==> config.mk <==
export PLATFORM = ihp-sg13g2
export DESIGN_NAME = qspi_phy_os
export DESIGN_NICKNAME = d
export VERILOG_FILES = /design/src/rtl/qspi_phy_os.sv
export SDC_FILE = /design/constraint.sdc
export NUM_CORES = 1
export LEC_CHECK = 0
export BUFFER_PORTS_ARGS = -buffer_cell sg13g2_buf_4
export CAP_MARGIN = 5
export CORE_ASPECT_RATIO = 0.5
export CORE_MARGIN = 30
export CORE_UTILIZATION = 30
export CTS_CLUSTER_DIAMETER = 150
export CTS_CLUSTER_SIZE = 7
export DETAILED_ROUTE_END_ITERATION = 12
export GPL_ROUTABILITY_DRIVEN = 0
export PLACE_DENSITY_LB_ADDON = 0.1
export REMOVE_ABC_BUFFERS = 1
export SLEW_MARGIN = 20
export SYNTH_ARGS = -nofsm -noshare
export SYNTH_HDL_FRONTEND = slang
export SYNTH_SLANG_ARGS = --single-unit
==> constraint.sdc <==
create_clock -name clk_i -period 3.8 [get_ports clk_i]
set_input_delay 0.38 -clock clk_i [delete_from_list [all_inputs] [get_ports clk_i]]
set_output_delay 0.38 -clock clk_i [all_outputs]
set_load 0.03 [all_outputs]
==> src/rtl/qspi_phy_os.sv <==
// ============================================================================
//  Module      : qspi_phy_os
//  Description : Oversampled QSPI target-side PHY. Synchronises SCK, CE# and
//                IO[3:0] into clk_i, detects SCK edges, and shifts a 1-lane
//                command phase followed by any number of 4-lane receive or
//                transmit phases sized by the controller on the txn* port.
//  Revision    : 1.0 - initial release
// ----------------------------------------------------------------------------
//  Ports
//    clk_i       local clock, at least 8x the SCK frequency
//    reset_i     synchronous active-high reset
//    sck_i       SPI clock pin (mode 0)
//    ce_n_i      chip enable pin, active low
//    io_i        IO pin inputs (IO0 = MOSI in 1-lane mode)
//    io_o        IO pin output values
//    io_oe_o     IO output enables, active high
//    txnbc_i     SCK cycles in the current quad phase
//    txndir_i    0 = receive, 1 = transmit
//    txndata_i   word to transmit (right-justified)
//    txndata_o   received word, right-justified
//    txndone_o   one-cycle pulse when a phase completes
//    txnreset_o  one-cycle pulse on CE# deassertion
// ============================================================================
`default_nettype none

module qspi_phy_os #(
    parameter int IOREG_BITS       = 32,
    parameter int CYCLE_COUNT_BITS = 8,
    parameter int CMD_CYCLES       = 8,
    parameter int SYNC_STAGES      = 2
) (
    input  logic                        clk_i,
    input  logic                        reset_i,
    input  logic                        sck_i,
    input  logic                        ce_n_i,
    input  logic [3:0]                  io_i,
    output logic [3:0]                  io_o,
    output logic [3:0]                  io_oe_o,
    input  logic [CYCLE_COUNT_BITS-1:0] txnbc_i,
    input  logic                        txndir_i,
    input  logic [IOREG_BITS-1:0]       txndata_i,
    output logic [IOREG_BITS-1:0]       txndata_o,
    output logic                        txndone_o,
    output logic                        txnreset_o
);

    typedef enum logic [1:0] {
        ST_IDLE = 2'd0,
        ST_CMD  = 2'd1,
        ST_QUAD = 2'd2
    } state_t;

    localparam logic [CYCLE_COUNT_BITS-1:0] CMD_CNT   = CYCLE_COUNT_BITS'(CMD_CYCLES);
    localparam logic [CYCLE_COUNT_BITS-1:0] CNT_ONE   = CYCLE_COUNT_BITS'(1);
    localparam logic [CYCLE_COUNT_BITS+1:0] IOREG_W   = (CYCLE_COUNT_BITS+2)'(IOREG_BITS);

    // ------------------------------------------------------------------
    // Synchronisers and edge detection
    // ------------------------------------------------------------------
    logic [SYNC_STAGES-1:0] sck_sync_q;
    logic [SYNC_STAGES-1:0] ce_sync_q;
    logic [3:0]             io_sync_q [SYNC_STAGES];
    logic                   sck_dly_q;
    logic                   ce_dly_q;

    always_ff @(posedge clk_i) begin
        if (reset_i) begin
            sck_sync_q <= '0;
            ce_sync_q  <= '1;
            sck_dly_q  <= 1'b0;
            ce_dly_q   <= 1'b1;
            for (int i = 0; i < SYNC_STAGES; i++) begin
                io_sync_q[i] <= 4'h0;
            end
        end else begin
            sck_sync_q[0] <= sck_i;
            ce_sync_q[0]  <= ce_n_i;
            io_sync_q[0]  <= io_i;
            for (int i = 1; i < SYNC_STAGES; i++) begin
                sck_sync_q[i] <= sck_sync_q[i-1];
                ce_sync_q[i]  <= ce_sync_q[i-1];
                io_sync_q[i]  <= io_sync_q[i-1];
            end
            sck_dly_q <= sck_sync_q[SYNC_STAGES-1];
            ce_dly_q  <= ce_sync_q[SYNC_STAGES-1];
        end
    end

    logic       sck_s;
    logic       ce_s;
    logic [3:0] io_s;
    logic       sck_rise;
    logic       sck_fall;
    logic       ce_rise;

    assign sck_s    = sck_sync_q[SYNC_STAGES-1];
    assign ce_s     = ce_sync_q[SYNC_STAGES-1];
    assign io_s     = io_sync_q[SYNC_STAGES-1];
    assign sck_rise = sck_s & ~sck_dly_q;
    assign sck_fall = ~sck_s & sck_dly_q;
    assign ce_rise  = ce_s & ~ce_dly_q;

    // ------------------------------------------------------------------
    // Phase datapath
    // ------------------------------------------------------------------
    state_t                      state_q;
    logic [CYCLE_COUNT_BITS-1:0] cnt_q;
    logic [CYCLE_COUNT_BITS-1:0] bc_q;
    logic                        dir_q;
    logic                        cap_q;
    logic [IOREG_BITS-1:0]       rx_q;
    logic [IOREG_BITS-1:0]       tx_q;
    logic [3:0]                  io_q;
    logic [3:0]                  io_oe_q;
    logic [IOREG_BITS-1:0]       txndata_q;
    logic                        txndone_q;
    logic                        txnreset_q;

    logic [CYCLE_COUNT_BITS-1:0] bc_eff;
    logic                        dir_eff;
    logic [CYCLE_COUNT_BITS-1:0] cnt_d;
    logic [IOREG_BITS-1:0]       rx1_d;
    logic [IOREG_BITS-1:0]       rx4_d;
    logic [CYCLE_COUNT_BITS+1:0] bc4;
    logic [CYCLE_COUNT_BITS+1:0] shamt;
    logic [IOREG_BITS-1:0]       tx_load_d;
    logic [IOREG_BITS-1:0]       tx_shift_d;
    logic                        quad_last;

    // Until the first SCK fall of a phase has latched the phase setup, the
    // live controller inputs apply (a receive phase may begin on a rise).
    assign bc_eff  = cap_q ? bc_q  : txnbc_i;
    assign dir_eff = cap_q ? dir_q : txndir_i;

    // Saturating increment: an illegal zero-length phase parks the counter.
    assign cnt_d = (&cnt_q) ? cnt_q : cnt_q + CNT_ONE;

    assign rx1_d = {rx_q[IOREG_BITS-2:0], io_s[0]};
    assign rx4_d = {rx_q[IOREG_BITS-5:0], io_s};

    // Left-justify the transmit word so its first nibble sits at the top.
    // Phases longer than the register simply send the word unshifted.
    assign bc4        = {txnbc_i, 2'b00};
    assign shamt      = (bc4 >= IOREG_W) ? '0 : (IOREG_W - bc4);
    assign tx_load_d  = txndata_i << shamt;
    assign tx_shift_d = {tx_q[IOREG_BITS-5:0], 4'h0};

    assign quad_last = (bc_eff != '0) && (cnt_d == bc_eff);

    always_ff @(posedge clk_i) begin
        if (reset_i) begin
            state_q    <= ST_IDLE;
            cnt_q      <= '0;
            bc_q       <= '0;
            dir_q      <= 1'b0;
            cap_q      <= 1'b0;
            rx_q       <= '0;
            tx_q       <= '0;
            io_q       <= 4'h0;
            io_oe_q    <= 4'h0;
            txndata_q  <= '0;
            txndone_q  <= 1'b0;
            txnreset_q <= 1'b0;
        end else begin
            txndone_q  <= 1'b0;
            txnreset_q <= 1'b0;

            // CE# deassertion aborts everything, including an SCK edge
            // detected in the same cycle.
            if (ce_rise) begin
                txnreset_q <= 1'b1;
                io_oe_q    <= 4'h0;
                cnt_q      <= '0;
                cap_q      <= 1'b0;
                state_q    <= ST_IDLE;
            end else begin
                case (state_q)
                    ST_IDLE: begin
                        io_oe_q <= 4'h0;
                        if (!ce_s) begin
                            cnt_q   <= '0;
                            rx_q    <= '0;
                            tx_q    <= '0;
                            cap_q   <= 1'b0;
                            state_q <= ST_CMD;
                        end
                    end

                    ST_CMD: begin
                        if (sck_rise) begin
                            if (cnt_d == CMD_CNT) begin
                                txndone_q <= 1'b1;
                                txndata_q <= rx1_d;
                                rx_q      <= '0;
                                cnt_q     <= '0;
                                cap_q     <= 1'b0;
                                state_q   <= ST_QUAD;
                            end else begin
                                rx_q  <= rx1_d;
                                cnt_q <= cnt_d;
                            end
                        end
                    end

                    ST_QUAD: begin
                        if (sck_rise) begin
                            if (quad_last) begin
                                txndone_q <= 1'b1;
                                txndata_q <= dir_eff ? rx_q : rx4_d;
                                rx_q      <= '0;
                                cnt_q     <= '0;
                                cap_q     <= 1'b0;
                                io_oe_q   <= 4'h0;
                            end else begin
                                if (!dir_eff) begin
                                    rx_q <= rx4_d;
                                end
                                cnt_q <= cnt_d;
                            end
                        end else if (sck_fall) begin
                            if (!cap_q && (cnt_q == '0)) begin
                                // First fall of the phase: latch its setup and,
                                // for transmit, present the first nibble.
                                cap_q <= 1'b1;
                                bc_q  <= txnbc_i;
                                dir_q <= txndir_i;
                                if (txndir_i) begin
                                    tx_q    <= tx_load_d;
                                    io_q    <= tx_load_d[IOREG_BITS-1 -: 4];
                                    io_oe_q <= 4'hF;
                                end
                            end else if (cap_q && dir_q) begin
                                tx_q <= tx_shift_d;
                                io_q <= tx_shift_d[IOREG_BITS-1 -: 4];
                            end
                        end
                    end

                    default: begin
                        state_q <= ST_IDLE;
                    end
                endcase
            end
        end
    end

    assign io_o       = io_q;
    assign io_oe_o    = io_oe_q;
    assign txndata_o  = txndata_q;
    assign txndone_o  = txndone_q;
    assign txnreset_o = txnreset_q;

endmodule

`default_nettype wire

== Yosys cells after proc, flatten, opt, wreduce, memory -nomap -nowiden ==
Memories as Yosys holds them, arrays and structs flattened.
Cells that the tools add are included.
Storage, ports and cells
  bits in registers: 128
  bits in latches: 0
  bits in writable memories: 8
  ROM bits: 0
  input bits: 49
  output and inout bits: 42
  word-level logic and storage cells: 132
  memories: 1
Memories
  io_sync_q: depth 2, width 4, read ports 2, clocked after Yosys merged registers in 0, wr ports 2, line 62  | logic [3:0] io_sync_q [SYNC_STAGES];
Operators by class
  add/subtract/negate cells: 2
  multiply operators: 0
  divide/modulo/power cells: 0
  $lt $le $gt $ge: 1
  eq/ne operators: 18
  shift operators: 1
  multiplexer cells: 60
  bitwise gates (word level): 11
  reductions and logical operators: 22
Operators by type and width (number)
  two-way mux 32 bit: 10
  two-way mux 28 bit: 5
  one-hot mux 32 bit (3 select lines): 1
  one-hot mux 32 bit (2 select lines): 1
  two-way mux 8 bit: 7
  one-hot mux 28 bit (2 select lines): 1
  two-way mux 4 bit: 10
  << shifter 32 x 10 -> 32 bit: 1
  one-hot mux 8 bit (3 select lines): 1
  != test 3 bit (second input constant): 6
  two-way mux 1 bit: 16
  != test 2 bit (second input constant): 8
  AND reduction 5 bit: 3
  AND reduction 7 bit: 2
  AND reduction 6 bit: 2
  >= comparator 10 x 6 -> 1 bit (second input constant): 1
  two-way mux 10 bit: 1
  subtractor 6 x 10 -> 10 bit (first input constant): 1
  adder 8 x 1 -> 8 bit (second input constant): 1
  == test 8 x 4 -> 1 bit (second input constant): 1
  == test 8 bit: 1
  logical NOT 8 bit: 1
  one-hot mux 4 bit (2 select lines): 1
  AND reduction 4 bit: 2
  other kinds (17): 31

== Depth between registers and ports, before layout ==
  depth after elaboration: 8
  depth in mapped cells: 12
  gate-level depth less buffers: 7

== Least setup slack after synthesis ==
OpenSTA, ideal clock, no wires.
  kind: input port to flip-flop
  from: input port txnbc_i[3]
  to: register tx_q[22]
  library setup time: 0.126 ns
  arrival time: 1.653 ns
  data required time: 3.674 ns
  setup slack: 2.021 ns
  stages: 10
  buffers on the path: 3
  path through: nor4_2 > and2_1 > buf_2 > and2_1 > buf_2 > buf_8 > mux2_1 > mux2_1 > a221oi_1 > nor3_1
Between the ends
  word-level cells in the longest chain between the ends: 8
  elaborated cells between the ends (all ways): 9
  classes of those cells: add/sub: 1; order compare: 1; shift: 1; mux: 6
RTL lines
  start, declared: line 39  | input logic [CYCLE_COUNT_BITS-1:0] txnbc_i,
  subtractor 6 x 10 -> 10 bit or >= comparator 10 x 6 -> 1 bit (tied branches): line 144  | assign shamt = (bc4 >= IOREG_W) ? '0 : (IOREG_W - bc4);
  two-way mux 10 bit (*): line 144
  << shifter 32 x 10 -> 32 bit (*): line 145  | assign tx_load_d = txndata_i << shamt;
  two-way mux 28 bit (*): line 227  | if (txndir_i) begin
  two-way mux 28 bit (*): line 221  | if (!cap_q && (cnt_q == '0)) begin
  two-way mux 28 bit (*): line 220  | end else if (sck_fall) begin
  two-way mux 28 bit (*): line 206  | if (sck_rise) begin
  one-hot mux 28 bit (2 select lines) (*): line 177  | case (state_q)
  end signal, assigned: line 228  | tx_q <= tx_load_d;
  end signal, assigned: line 233  | tx_q <= tx_shift_d;
  end, declared: line 112  | logic [IOREG_BITS-1:0] tx_q;
Every way passes the cells marked *; elsewhere a longest branch is shown, timed or not. The select of a mux whose other input is x is not followed.
A chain may end at the register's enable or synchronous reset.

== Worst setup path in the final report ==
  from: register cap_q
  to: register txndata_q[2], in the netlist txndata_o[2]
Between the ends
  word-level cells in the longest chain between the ends: 5
  elaborated cells between the ends (all ways): 11
  classes of those cells: eq/ne: 2; mux: 6; reduce/logical: 3
RTL lines
  start, declared: line 110  | logic cap_q;
  start signal, assigned: line 156  | cap_q <= 1'b0;
  start signal, assigned: line 174  | cap_q <= 1'b0;
  start signal, assigned: line 184  | cap_q <= 1'b0;
  two-way mux 8 bit or two-way mux 1 bit (tied branches): line 132, 133
  == test 8 bit (tied with other cells): line 148  | assign quad_last = (bc_eff != '0) && (cnt_d == bc_eff);
  logical AND 1 bit or two-way mux 32 bit (tied branches): line 148, 207
  != test 2 bit (no source line) or two-way mux 32 bit (tied branches)
  AND reduction 6 bit (no source line) or one-hot mux 32 bit (2 select lines) (tied branches)
  end signal, assigned: line 193  | txndata_q <= rx1_d;
  end signal, assigned: line 209  | txndata_q <= dir_eff ? rx_q : rx4_d;
  end, declared: line 115  | logic [IOREG_BITS-1:0] txndata_q;
Several ways; a longest one is shown, not always the timed one. The select of a mux whose other input is x is not followed.

==> reports/results.env <==
RUN_STATUS='finished, violations left'
VIOLATED_CHECKS='max-fanout violations'
DRC_VIOLATIONS_LEFT=0
WORST_R2R_SETUP_SLACK_NS=1.22
SYNTH_TOP_CELLS_BY_AREA='sg13g2_dfrbpq_1, sg13g2_a21oi_1, sg13g2_mux2_1'
RSZ0062_AT_GRT='false'
FIRST_PASS_GRT_WIRE_LENGTH_MM=55.6
CHIPWIDTH_UM=384
CRIT_TYPE='flip-flop to flip-flop'
FIRST_GLOBAL_VIAS=8163
DRIVE_ABOVE_1_SHARE_PCT=11.2
DRT-WIRELENGTH-PER-CELL_UM=27.6
INITIAL_CORE_UTILIZATION_PCT=30.7
CLOCK_TREE.ROOT_CELL='sg13g2_buf_16'
SYNTHDISTINCTLIBCELLS=37
POWER.CLOCK.FRACTION_PCT=53.2
SYNTH_TOP_CELL_BY_AREA='sg13g2_dfrbpq_1'
H-TREE-DEPTH=5
HOLD_PATH.STARTPOINT='io_i[0]'
POWER.SHARE.COMBINATIONAL_PCT=5.4
DIODES_INSERTED=0
P_LEAK_nW=2070
TOTALNEGATIVESETUPSLACK_NS=0
VIASPERCELL=5.91
DRT_FIRST_ITER_VIOLATIONS=401
CRIT_FANOUT=8
NUMBER_OF_PORT_BUFFERS=90
CP_DATA_REQUIRED_TIME_NS=3.97
PIN_COUNT=91
FP.DIEAREA_UM2=85300
CTS_RESIZED=0
VDD_DROP_MAX_V=0.00586
NETLIST_INSTANCES=1037
POWER.SHARE.SEQUENTIAL_PCT=41.4
SYNTH-SEQ-AREA-SHARE_PCT=41.4
WORSTMARGINPINSLEW_NS=0.544
SYN-CELL-AREA_UM2=15700
TIMING.HOLD.WORST_PATH_DEPTH=2
GROUTE.USAGE.OVERALL_PCT=5.55
R2R-END='txndata_o[2]'
MIN_TO='io_sync_q[0][0]'
NET-SWITCHING-POWER_mW=0.818
POST_SYNTH.CELL_AREA_AVG_UM2=15.2
FINAL-INSTANCE-COUNT-EXCL-FILL=1317
HOLD_PATH.CLASS='input port to flip-flop'
CLOCK_PATH_BUFFERS=3
CORE.ROWCOUNT=42
FINALCRITICALPERIOD_NS=2.58
FF2FF_PATH_DEPTH=10
NUMBER_OF_VIAS_IN_THE_ROUTED_LAYOUT=7782
ANT_NETS=0
YS_DOMINANT_REG_CELL='sg13g2_dfrbpq_1'
POST_CTS_HOLD_BUFFER_COUNT=0
CELLINTERNALPOWER_mW=3.91
SYNTH_SEQ_CELLS=133
ACHIEVABLE-FREQUENCY_MHz=388
MIN_PERIOD_OVER_PERIOD_PCT=67.8
HPWL_MM=28.5
STARTPOINT_TYPE_OF_THE_WORST_SETUP_PATH='flip-flop'
FP.DIEH_UM=222
POST_CTS_REPAIR_SETUP_BUFFERS=0
FINAL-MAX-SLEW-VIOLATION-COUNT=0
AREA_GROWTH_PCT=27.4
WORST_SLEW_MARGIN_REL_PCT=78.3
CTS_MADE_BUFFERS=49
CLK_LATENCY_NS=0.30
NUMBER_OF_ANTENNA_VIOLATIONS_AT_THE_FIRST_CHECK_IN_GLOBAL_ROUTING=0
FINAL_STAGE_NET_COUNT=1363
NUMPLACEDINSTANCES=1263
SYNTH_WARN=1
GRT_REMAINING_OVERFLOW=0
TAPCELL.INSERTED=0
R2R_START='cap_q'
FINALSETUPVIOLCOUNT=0
FIRST_PASS_ITERS=4
WL_MM=36.4
CLOCK-SINKS=133
SWITCHING_SHARE_PCT=17.3
TRITONCTS_CLOCK_TREE='built'
FINALCLOCKSKEW_NS=0.0198
ARRIVAL_NS=2.75
POWER.DENSITY_nW_PER_UM2=235
FINAL-HOLD-VIOLATION-COUNT=0
SYNTH_LARGEST_TYPE_AREA_FRACTION_PCT=41.4
PATH_CLK_SLEW_NS=0.02
DRV_CAP=0
TIMING.CRITICAL_PATH.TO_TYPE='flip-flop'
MAX_FANOUT_VIOLATION_COUNT=1
GRT_START_MAX_NET_PINS=17
FP.COREAREA_UM2=51400
power by group through the flow:
stage / logic (mW) / clock network (mW) / registers, mW
after detailed placement: 0.253 / 0 / 1.97
after CTS: 0.255 / 2.55 / 1.96
after global routing: 0.285 / 2.62 / 1.96
final: 0.255 / 2.51 / 1.96
after global placement: 0.251 / 0 / 1.97
after floorplan: 0.145 / 0 / 1.96
state kept, by name, summed over array words and instances (netlist names):
| register | cells |
|---|---|
| rx_q | 32 |
| bc_q | 8 |
| state_q | 2 |
| cnt_q | 8 |
| io_sync_q | 8 |
| dir_q | 1 |
| ce_dly_q | 1 |
| txndone_o | 1 |
| io_oe_o | 1 |
| ce_sync_q | 2 |
| sck_sync_q | 2 |
| tx_q | 28 |
| io_o | 4 |
| txndata_o | 32 |
| sck_dly_q | 1 |
| txnreset_o | 1 |
| cap_q | 1 |
cell usage after synthesis (22+ instances only):
library cell and count:
sg13g2_a21o_1 30, sg13g2_a21oi_1 156, sg13g2_a221oi_1 41, sg13g2_and2_1 22
sg13g2_buf_1 63, sg13g2_buf_2 27, sg13g2_dfrbpq_1 133, sg13g2_inv_1 42
sg13g2_mux2_1 63, sg13g2_nand2_1 68, sg13g2_nor2_1 108, sg13g2_nor2b_1 52
sg13g2_nor3_1 25, sg13g2_o21ai_1 78
routing by layer:
layer / track usage (%) / wire length (um)
Metal2: 14.2 / 20800
Metal3: 8.64 / 15100
Metal4: 0 / 444
Metal5: 0 / 0
how the worst max path moves through the flow:
stage          cells past startpoint  slack (ns)       endpoint  startpoint
3_3_place_gp                      10        1.24   txndata_o[2]       cap_q
2_1_floorplan                      7        0.23       rx_q[13]  state_q[1]
4_1_cts                           10        1.17   txndata_o[2]       cap_q
6_report                          10        1.22   txndata_o[2]       cap_q
3_5_place_dp                      10        1.18  txndata_o[13]       cap_q
5_1_grt                           10        0.91   txndata_o[2]    cnt_q[0]
worst max-delay path: stages (launching register included):
cell	delay [ns]
sg13g2_dfrbpq_1	0.25
sg13g2_buf_1	0.23
sg13g2_mux2_1	0.24
sg13g2_xor2_1	0.13
sg13g2_and4_1	0.12
sg13g2_a221oi_1	0.27
sg13g2_nor2_1	0.09
sg13g2_a22oi_1	0.44
sg13g2_buf_1	0.23
sg13g2_buf_1	0.25
sg13g2_mux2_1	0.21
per-stage QoR:
stage / util, % / instance area [um2] / hold slack [ns] / power [mW] / worst slack, ns
after floorplan: - / 15700 / 0.243 / 2.11 / 0.231
after CTS: 39.1 / 20100 / 0.187 / 4.76 / 1.17
after global placement: 34.7 / 17800 / 0.249 / 2.22 / 1.24
after global routing: 39.1 / 20100 / 0.191 / 4.87 / 0.911
after detailed placement: 34.7 / 17800 / 0.248 / 2.22 / 1.18
final: 39.1 / 20100 / 0.239 / 4.72 / 1.22
cell families after synthesis:
group / Yosys count / share of synthesized area, %
other: 1 / 0.0461
xor gates and xnor gates: 6 / 0.553
and+or+nand+nor: 356 / 19.3
buffers and inverters: 146 / 7.66
muxes: 76 / 10.4
DFF: 133 / 41.4
AOI/OAI and AO/OA: 319 / 20.7
cell usage in the layout (no fill, tap or decap), types with 49 or more instances in the layout:
| master | instances |
|---|---|
| sg13g2_a21oi_1 | 156 |
| sg13g2_dfrbpq_1 | 133 |
| sg13g2_tiehi | 133 |
| sg13g2_nor2_1 | 108 |
| sg13g2_buf_1 | 108 |
| sg13g2_buf_4 | 90 |
| sg13g2_o21ai_1 | 78 |
| sg13g2_nand2_1 | 68 |
| sg13g2_mux2_1 | 63 |
| sg13g2_nor2b_1 | 52 |
| sg13g2_buf_16 | 49 |
cell type report:
class / count / area [um2]
fill: 3259 / 31300
timing repair buffer: 198 / 2090
multi-input combinational: 757 / 8020
clock inverter: 5 / 27.2
tie: 133 / 965
inverter: 42 / 229
sequential: 133 / 6520
clock buffer: 49 / 2220
No activity file was read; power rests on OpenSTA's default activity.
